File: src/rtl/uart_arb_pkg.sv
// uart_arb_pkg: shared definitions for the UART transmit arbiter.
// Holds the FSM encoding, the byte width and the index-width helper.
package uart_arb_pkg;

  localparam int UART_W = 8;

  typedef enum logic [1:0] {
    ST_IDLE  = 2'd0,
    ST_SEND  = 2'd1,
    ST_DRAIN = 2'd2
  } arb_state_t;

  // clog2 with a floor of 1 so a vector of width 0 never appears
  function automatic int idx_w(input int n);
    return (n < 2) ? 1 : $clog2(n);
  endfunction

endpackage

File: src/rtl/uart_tx_arbiter_rr_pick.sv
// rr_pick: combinational round-robin search for the first set request
// at or above ptr, wrapping modulo N.
// Ports: req (N requests), ptr (start index) -> idx (winner), any (winner valid).
module rr_pick
  import uart_arb_pkg::*;
#(
  parameter  int N  = 4,
  localparam int IW = idx_w(N)
) (
  input  logic [N-1:0]  req,
  input  logic [IW-1:0] ptr,
  output logic [IW-1:0] idx,
  output logic          any
);

  localparam int SW = IW + 1;

  logic [N-1:0]  rot;
  logic [SW-1:0] off;
  logic [SW-1:0] sum;

  always_comb begin
    // rot[k] is the request k positions above ptr
    rot = N'({req, req} >> ptr);
    off = '0;
    any = 1'b0;
    // descending scan so the nearest set bit wins
    for (int k = N - 1; k >= 0; k--) begin
      if (rot[k]) begin
        off = SW'(k);
        any = 1'b1;
      end
    end
    sum = {1'b0, ptr} + off;
    if (sum >= SW'(N)) begin
      sum = sum - SW'(N);
    end
    idx = sum[IW-1:0];
  end

endmodule

File: src/rtl/uart_tx_arbiter.sv
// uart_tx_arbiter: round-robin, message-atomic sharing of one UART.
// Ports: CLK/RST, REQ_VALID/REQ_DATA/REQ_LAST in, REQ_READY out,
// UART_IN/UART_OE out, UART_RDY in, GRANT/BUSY status out.
module uart_tx_arbiter
  import uart_arb_pkg::*;
#(
  parameter  int N       = 4,
  parameter  int TIMEOUT = 1024,
  localparam int IW      = idx_w(N),
  localparam int CW      = idx_w(TIMEOUT)
) (
  input  logic                CLK,
  input  logic                RST,
  input  logic [N-1:0]        REQ_VALID,
  input  logic [UART_W*N-1:0] REQ_DATA,
  input  logic [N-1:0]        REQ_LAST,
  output logic [N-1:0]        REQ_READY,
  output logic [UART_W-1:0]   UART_IN,
  output logic                UART_OE,
  input  logic                UART_RDY,
  output logic [IW-1:0]       GRANT,
  output logic                BUSY
);

  arb_state_t        state;
  logic [IW-1:0]     ptr;
  logic [CW-1:0]     idle_cnt;
  logic [UART_W-1:0] hold;
  logic              hold_v;

  logic [IW-1:0]     pick;
  logic              pick_any;
  logic [UART_W-1:0] req_byte [N];
  logic              cur_valid;
  logic              cur_last;
  logic              take;
  logic              drain;
  logic              stalled;
  logic              expired;
  logic [IW-1:0]     nxt;

  rr_pick #(.N(N)) u_pick (
    .req (REQ_VALID),
    .ptr (ptr),
    .idx (pick),
    .any (pick_any)
  );

  always_comb begin
    for (int i = 0; i < N; i++) begin
      req_byte[i] = REQ_DATA[UART_W*i +: UART_W];
    end
  end

  assign cur_valid = REQ_VALID[GRANT];
  assign cur_last  = REQ_LAST[GRANT];
  assign take      = (state == ST_SEND) && !hold_v && cur_valid;
  assign drain     = hold_v && UART_RDY;
  assign stalled   = (state == ST_SEND) && !hold_v && !cur_valid;
  assign expired   = stalled && (idle_cnt == CW'(TIMEOUT - 1));
  assign nxt       = (GRANT == IW'(N - 1)) ? '0 : GRANT + IW'(1);

  // ready only depends on registers: no input-to-output path
  always_comb begin
    REQ_READY = '0;
    if (state == ST_SEND && !hold_v) begin
      REQ_READY[GRANT] = 1'b1;
    end
  end

  assign UART_OE = hold_v;
  assign UART_IN = hold;

  always_ff @(posedge CLK) begin
    if (RST) begin
      state    <= ST_IDLE;
      ptr      <= '0;
      GRANT    <= '0;
      BUSY     <= 1'b0;
      hold     <= '0;
      hold_v   <= 1'b0;
      idle_cnt <= '0;
    end else begin
      unique case (state)
        ST_IDLE: begin
          if (pick_any) begin
            GRANT    <= pick;
            BUSY     <= 1'b1;
            idle_cnt <= '0;
            state    <= ST_SEND;
          end
        end
        ST_SEND: begin
          // take and drain are exclusive: hold is never refilled
          // in the cycle it empties
          if (take) begin
            hold     <= req_byte[GRANT];
            hold_v   <= 1'b1;
            idle_cnt <= '0;
            if (cur_last) begin
              state <= ST_DRAIN;
            end
          end else if (drain) begin
            hold_v   <= 1'b0;
            idle_cnt <= '0;
          end else if (expired) begin
            ptr   <= nxt;
            BUSY  <= 1'b0;
            state <= ST_IDLE;
          end else if (stalled) begin
            idle_cnt <= idle_cnt + CW'(1);
          end
        end
        ST_DRAIN: begin
          if (drain) begin
            hold_v <= 1'b0;
            ptr    <= nxt;
            BUSY   <= 1'b0;
            state  <= ST_IDLE;
          end
        end
        default: begin
          state <= ST_IDLE;
        end
      endcase
    end
  end

endmodule

File: config.mk
export PLATFORM = asap7
export DESIGN_NAME = uart_tx_arbiter
export DESIGN_NICKNAME = d
export VERILOG_FILES = /design/src/rtl/uart_arb_pkg.sv /design/src/rtl/uart_tx_arbiter_rr_pick.sv /design/src/rtl/uart_tx_arbiter.sv
export SDC_FILE = /design/constraint.sdc
export NUM_CORES = 1
export LEC_CHECK = 0
export ABC_AREA = 0
export BUFFER_PORTS_ARGS = -buffer_cell BUFx4_ASAP7_75t_R
export CAP_MARGIN = 20
export CORE_MARGIN = 2.5
export CORE_UTILIZATION = 59
export CORNER = WC
export DETAILED_ROUTE_END_ITERATION = 8
export GPL_ROUTABILITY_DRIVEN = 0
export GPL_TIMING_DRIVEN = 1
export PLACE_DENSITY_LB_ADDON = 0.3
export SLEW_MARGIN = 5
export SYNTH_ARGS = -nofsm -noshare
export SYNTH_HDL_FRONTEND = slang
export SYNTH_SLANG_ARGS = --single-unit
File: constraint.sdc
# times in ps, capacitances in fF
create_clock -name CLK -period 1305 [get_ports CLK]
set_clock_uncertainty 5 [all_clocks]
set_input_delay 130.5 -clock CLK [delete_from_list [all_inputs] [get_ports CLK]]
set_output_delay 130.5 -clock CLK [all_outputs]
set_load 5 [all_outputs]
==> results_dict.tcl, run 1 <==
set metrics [dict create \
    power.density_nw_per_um2 3250 \
    cts_num_sinks 26 \
    fp.dieH_um 12.1 \
    mostFrequentLayoutCells "BUFx4, INVx1, OA211x2, DFFHQNx1, NAND2x1" \
    pre_cts_ws_ps 696 \
    hold_viol 0 \
    crit_fanout 17 \
    wl_per_cell_um 1.89 \
    ys_seq_area_share_pct 25.3 \
    dieArea_um2 147 \
    r2r-start "GRANT[0]" \
    drtIter0Drc 139 \
    fillers 276 \
    tritoncts "done" \
    grt_pass1_wl_mm 1.07 \
    core_um2 47.7 \
    reg2reg_slack_ps 683 \
    ys_top_cells_by_area "DFFHQNx1, OA211x2, INVx1" \
    drive_above_1_share_pct 38.1 \
    m4WireLength_um 55 \
    vias 2450 \
    track_usage_pct 5.46 \
    slew_violations 0 \
    die_x_um 12.1 \
    hold_path_class "in2reg" \
    cts_resized 0 \
    syn_nets 321 \
    crit_cells 7 \
    grt_start_max_net_pins 40 \
    postCtsHoldBufs 0 \
    ys_seq_elements 26 \
    grt_overflow_total 0 \
    crit_top_cell "OA211x2" \
    insertedDiodeCount 0 \
    power_frac_clock_pct 7.7 \
    arrival_ps 683 \
    worstSetupEndpointType "flop" \
    worstSetupPathType "reg2reg" \
    clkSlewWorstSetupHoldPaths_ps 71 \
    hpwl_um 540 \
    p_leak_nw 434 \
    cp_top_family "compound AO/OA/AOI/OAI gates" \
    final.setup.tns_ps 0 \
    status "complete, no violations" \
    initial_core_util_pct 62.9 \
    dp_cells 353 \
    final_nets 351 \
    worst_slack_ps 683 \
    period_share_pct 47.6 \
    syn_area_per_cell_um2 0.108 \
    drt-total-wl_um 674 \
    cp.required_ps 1366 \
    crit_start "GRANT[0]" \
    yosysTopAreaCell "DFFHQNx1" \
    vias_per_cell 6.86 \
    synthCells 278 \
    critPathMaxStageDelay_ps 158 \
    rsz0062_at_grt "no" \
    seq_power_share_pct 28.7 \
    m2_length_um 224 \
    grt_pass1_vias 2285 \
    synth_warnings 1 \
    port_buffers 58 \
    synth_top_area_share_pct 25.3 \
    r2r_cells 7 \
    syn2layout_area_growth_pct 16.2 \
    internal_power_w 0.0000652 \
    crit_chain "INVx1, OA211x2, NOR3x1, BUFx2, AO21x1, OR3x1, OA211x2" \
    worstMarginPinSlew_ps 250 \
    ir_drop_mv 0.889 \
    setup_viol 0 \
    p_sw_w 0.0000476 \
    rows 25 \
    synth_cell_type_count 32 \
    fin_crit_ps 622 \
    root_buffer "BUFx2" \
    maxCapViolCount 0 \
    clock_path_buffers 2 \
    slew_headroom_pct 21.8 \
    pin_count 59 \
    final_cells 357 \
    critical_path_buf_inv_count 2 \
    cts_made_buffers 3 \
    comb_power_share_pct 63.6 \
    postRouteAntennaNets 0 \
    worstSetupEndpoint "GRANT[1]" \
    final_common_cell "BUFx4" \
    cts_setup_buffers 0 \
    swShare_pct 42.1 \
    hold_path_depth 2 \
    max_freq_mhz 1610 \
    clock_latency_ps 78 \
    cp_slowest_cell "DFFHQNx1" \
    r2r-end "GRANT[1]" \
    h-tree-depth 1 \
    m3_length_um 303 \
    drc 0 \
    netlist_area_um2 30.0 \
    dr.pass1.iters 4 \
    crit_path_start_kind "flop" \
]
cell families after synthesis:
family                 count (synthesis)  share of synthesized area [%]
buffers and inverters                 87                           17.6
AO/OA/AOI/OAI                         85                           32.3
AND/OR/NAND/NOR                       79                           24.3
flip-flops                            26                           25.3
XOR/XNOR                               1                          0.534
power groups by stage:
stage | Combinational (W) | Sequential, W | Clock (W)
floorplan | 0.0000662 | 0.0000305 | 0
global placement | 0.0000719 | 0.0000333 | 0
detailed placement | 0.0000722 | 0.0000334 | 0
CTS | 0.0000724 | 0.0000325 | 0.00000864
global route | 0.0000757 | 0.0000330 | 0.00000917
finish | 0.0000720 | 0.0000326 | 0.00000868
worst reg2reg max path, stage by stage, from the launching register on:
cell      delay [ps]
DFFHQNx1         158
INVx1             92
OA211x2           99
NOR3x1            45
BUFx2             89
AO21x1            54
OR3x1             31
OA211x2           38
flip-flops by register name, indices dropped and copies added, names as in the netlist:
name	count
idle_cnt	10
UART_IN	8
GRANT	2
ptr	2
state	2
BUSY	1
UART_OE	1
metrics by stage:
stage	total power [W]	hold slack, ps	area (um2)	util (%)
2_1_floorplan	0.0000967	108	30.0	-
3_3_place_gp	0.000105	101	34.6	72.4
3_5_place_dp	0.000106	103	34.6	72.4
4_1_cts	0.000114	70.1	34.9	73.1
5_1_grt	0.000118	65.8	34.9	73.1
6_report	0.000113	69.1	34.9	73.1
worst min path at each step:
| stage | start | slack [ps] | to |
|---|---|---|---|
| after floorplan | ptr[1] | 108 | ptr[1] |
| after global placement | idle_cnt[9] | 101 | idle_cnt[9] |
| after detailed placement | idle_cnt[5] | 103 | idle_cnt[5] |
| after CTS | RST | 70 | idle_cnt[0] |
| after global routing | RST | 66 | idle_cnt[0] |
| final | RST | 69 | idle_cnt[0] |
per-layer routing:
| layer | share of wire (%) | track usage (%) |
|---|---|---|
| M2 | 33 | 10.7 |
| M3 | 45 | 10.4 |
| M4 | 8.2 | 1.87 |
| M5 | 13 | 3.93 |
| M6 | 0 | 0 |
| M7 | 0 | 0 |
cells in the mapped netlist:
library cell / instances
DFFHQNx1: 26
AND2x2: 4
OR3x1: 17
AOI211x1: 1
AND3x1: 8
OR2x6: 1
INVx2: 1
OA22x2: 1
NAND2x1: 24
BUFx12f: 1
AO32x1: 9
OAI21x1: 10
OA211x2: 34
AOI21x1: 4
BUFx2: 24
INVx1: 51
OAI22x1: 2
XNOR2x2: 1
AO21x1: 14
OR2x2: 5
OR4x1: 3
BUFx3: 8
AOI22x1: 1
AO221x1: 2
NOR3x1: 1
AND4x1: 6
BUFx6f: 2
OR5x1: 1
OA21x2: 5
AO22x1: 2
NOR2x1: 7
AND5x1: 2
cell type report:
class                   instances  area [um2]  share of cell area, %
inverters                      52        2.29                   6.56
well taps                      50        1.46                   4.18
multi-input cells             165        17.1                   49.1
repair buffers                 60        6.07                   17.4
flip-flops and latches         26        7.60                   21.8
clock buffers                   4       0.335                  0.961
No activity file was read; power rests on OpenSTA's default activity.
==> run 2, diff against run 1 <==
--- a/config.mk
+++ b/config.mk
@@ -9,7 +9,7 @@
 export BUFFER_PORTS_ARGS = -buffer_cell BUFx4_ASAP7_75t_R
 export CAP_MARGIN = 20
 export CORE_MARGIN = 2.5
-export CORE_UTILIZATION = 59
+export CORE_UTILIZATION = 55
 export CORNER = WC
 export DETAILED_ROUTE_END_ITERATION = 8
 export GPL_ROUTABILITY_DRIVEN = 0
==> constraint.sdc (replaced) <==
# times in ps, capacitances in fF
create_clock -name CLK -period 640 [get_ports CLK]
set_clock_uncertainty 5 [all_clocks]
set_input_delay 64 -clock CLK [delete_from_list [all_inputs] [get_ports CLK]]
set_output_delay 64 -clock CLK [all_outputs]
set_load 5 [all_outputs]
==> results_dict.tcl, run 2 (synthesis results as in run 1) <==
set metrics [dict create \
    r2r-end "GRANT[1]" \
    top_register "idle_cnt" \
    arrival_ps 596 \
    p_leak_nw 437 \
    reg2reg_slack_ps 124 \
    ir_drop_mv 1.69 \
    power.density_nw_per_um2 6560 \
    clock_path_buffers 2 \
    clkSlewWorstSetupHoldPaths_ps 72 \
    largest_reg_flops 10 \
    r2r_cells 6 \
    fin_crit_ps 516 \
    grt_pass1_vias 2300 \
    vias_per_cell 6.93 \
    cts_setup_buffers 0 \
    die_x_um 12.4 \
    critPathMaxStageDelay_ps 137 \
    worstSetupPathType "reg2reg" \
    crit_path_start_kind "flop" \
    cts_resized 0 \
    cts_num_sinks 26 \
    slew_violations 0 \
    worstMarginPinSlew_ps 248 \
    drc 0 \
    hpwl_um 555 \
    initial_core_util_pct 58.2 \
    worstSetupEndpointType "flop" \
    grt_start_max_net_pins 36 \
    setup_viol 0 \
    drt-total-wl_um 682 \
    final.setup.tns_ps 0 \
    syn2layout_area_growth_pct 17.2 \
    worst_slack_ps 124 \
    crit_chain "BUFx2, OA211x2, AO21x1, AO21x1, OR3x1, OA211x2" \
    tritoncts "done" \
    final_nets 355 \
    track_usage_pct 5.24 \
    worstSetupEndpoint "GRANT[1]" \
    final_common_cell "BUFx4" \
    r2r-start "GRANT[1]" \
    rows 26 \
    postRouteAntennaNets 0 \
    core_um2 51.6 \
    h-tree-depth 1 \
    cp_slowest_cell "DFFHQNx2" \
    period_share_pct 80.7 \
    wl_per_cell_um 1.88 \
    postCtsHoldBufs 0 \
    drtIter0Drc 71 \
    post-route-util_pct 68.3 \
    power.total_w 0.000231 \
    cp.required_ps 719 \
    root_buffer "BUFx2" \
    cts_made_buffers 3 \
    fp.dieH_um 12.4 \
    clock_latency_ps 78 \
    crit_fanout 35 \
    grt_overflow_total 0 \
    insertedDiodeCount 0 \
    maxCapViolCount 0 \
    pin_count 59 \
    slew_headroom_pct 22.5 \
    dieArea_um2 153 \
    rsz0062_at_grt "no" \
    hold_viol 0 \
    port_buffers 58 \
    dr.pass1.iters 2 \
    fillers 290 \
    crit_start "GRANT[1]" \
    pre_cts_ws_ps 140 \
    max_freq_mhz 1940 \
    mostFrequentLayoutCells "BUFx4, INVx1, OA211x2, DFFHQNx1, NAND2x1" \
    vias 2514 \
    hold_path_class "in2reg" \
    drive_above_1_share_pct 38.9 \
    grt_pass1_wl_mm 1.06 \
    status "complete, no violations" \
]
-- run 2: cell count changes in the layout (fill, tap and decap cells not counted), sizes merged --
cell,previous run,this run
BUF,64,67
INV,52,53
-- run 2: how the worst min path moves through the flow --
stage | startpoint | end | depth (start not counted)
after floorplan | RST | idle_cnt[0] | 2
after global placement | RST | idle_cnt[0] | 2
after detailed placement | RST | idle_cnt[0] | 2
after CTS | RST | idle_cnt[0] | 2
after global routing | RST | idle_cnt[0] | 3
final | RST | idle_cnt[0] | 3
-- run 2: per-layer routing --
| metal | track usage (%) | vias to the layer above | wire length [um] |
|---|---|---|---|
| M1 | - | 1013 | - |
| M2 | 10.3 | 1305 | 232 |
| M3 | 10.1 | 148 | 304 |
| M4 | 1.94 | 48 | 65 |
| M5 | 3.29 | 0 | 79 |
| M6 | 0 | 0 | 0 |
| M7 | 0 | - | 0 |
-- run 2: power breakdown --
group,switching (W),internal (W)
clock network,0.0000116,0.00000440
logic,0.0000778,0.0000725
registers,0.00000829,0.0000557
total,0.0000978,0.000133
-- run 2: worst max-delay path, delay by kind of cell, from the launching register on --
family / cells / cell delay, ps
DFF: 1 / 137
AOI/OAI and AO/OA: 4 / 214
buffers and inverters: 1 / 107
and+or+nand+nor: 1 / 48
-- run 2: cell type report --
| class | count | area (um2) | share of cell area, % |
|---|---|---|---|
| multi-input combinational | 165 | 17.1 | 48.7 |
| sequential | 26 | 7.60 | 21.6 |
| timing repair buffer | 64 | 6.36 | 18.1 |
| inverter | 52 | 2.29 | 6.50 |
| tap | 52 | 1.52 | 4.31 |
| clock buffer | 3 | 0.219 | 0.621 |
| clock inverter | 1 | 0.0729 | 0.207 |
-- run 2: stage by stage --
stage	instance area, um2	hold WS [ps]	instances
global placement	34.8	99.9	358
floorplan	30.0	91.6	278
global route	35.2	18.4	363
detailed placement	34.8	100	358
finish	35.2	23.7	363
CTS	35.1	0.729	362
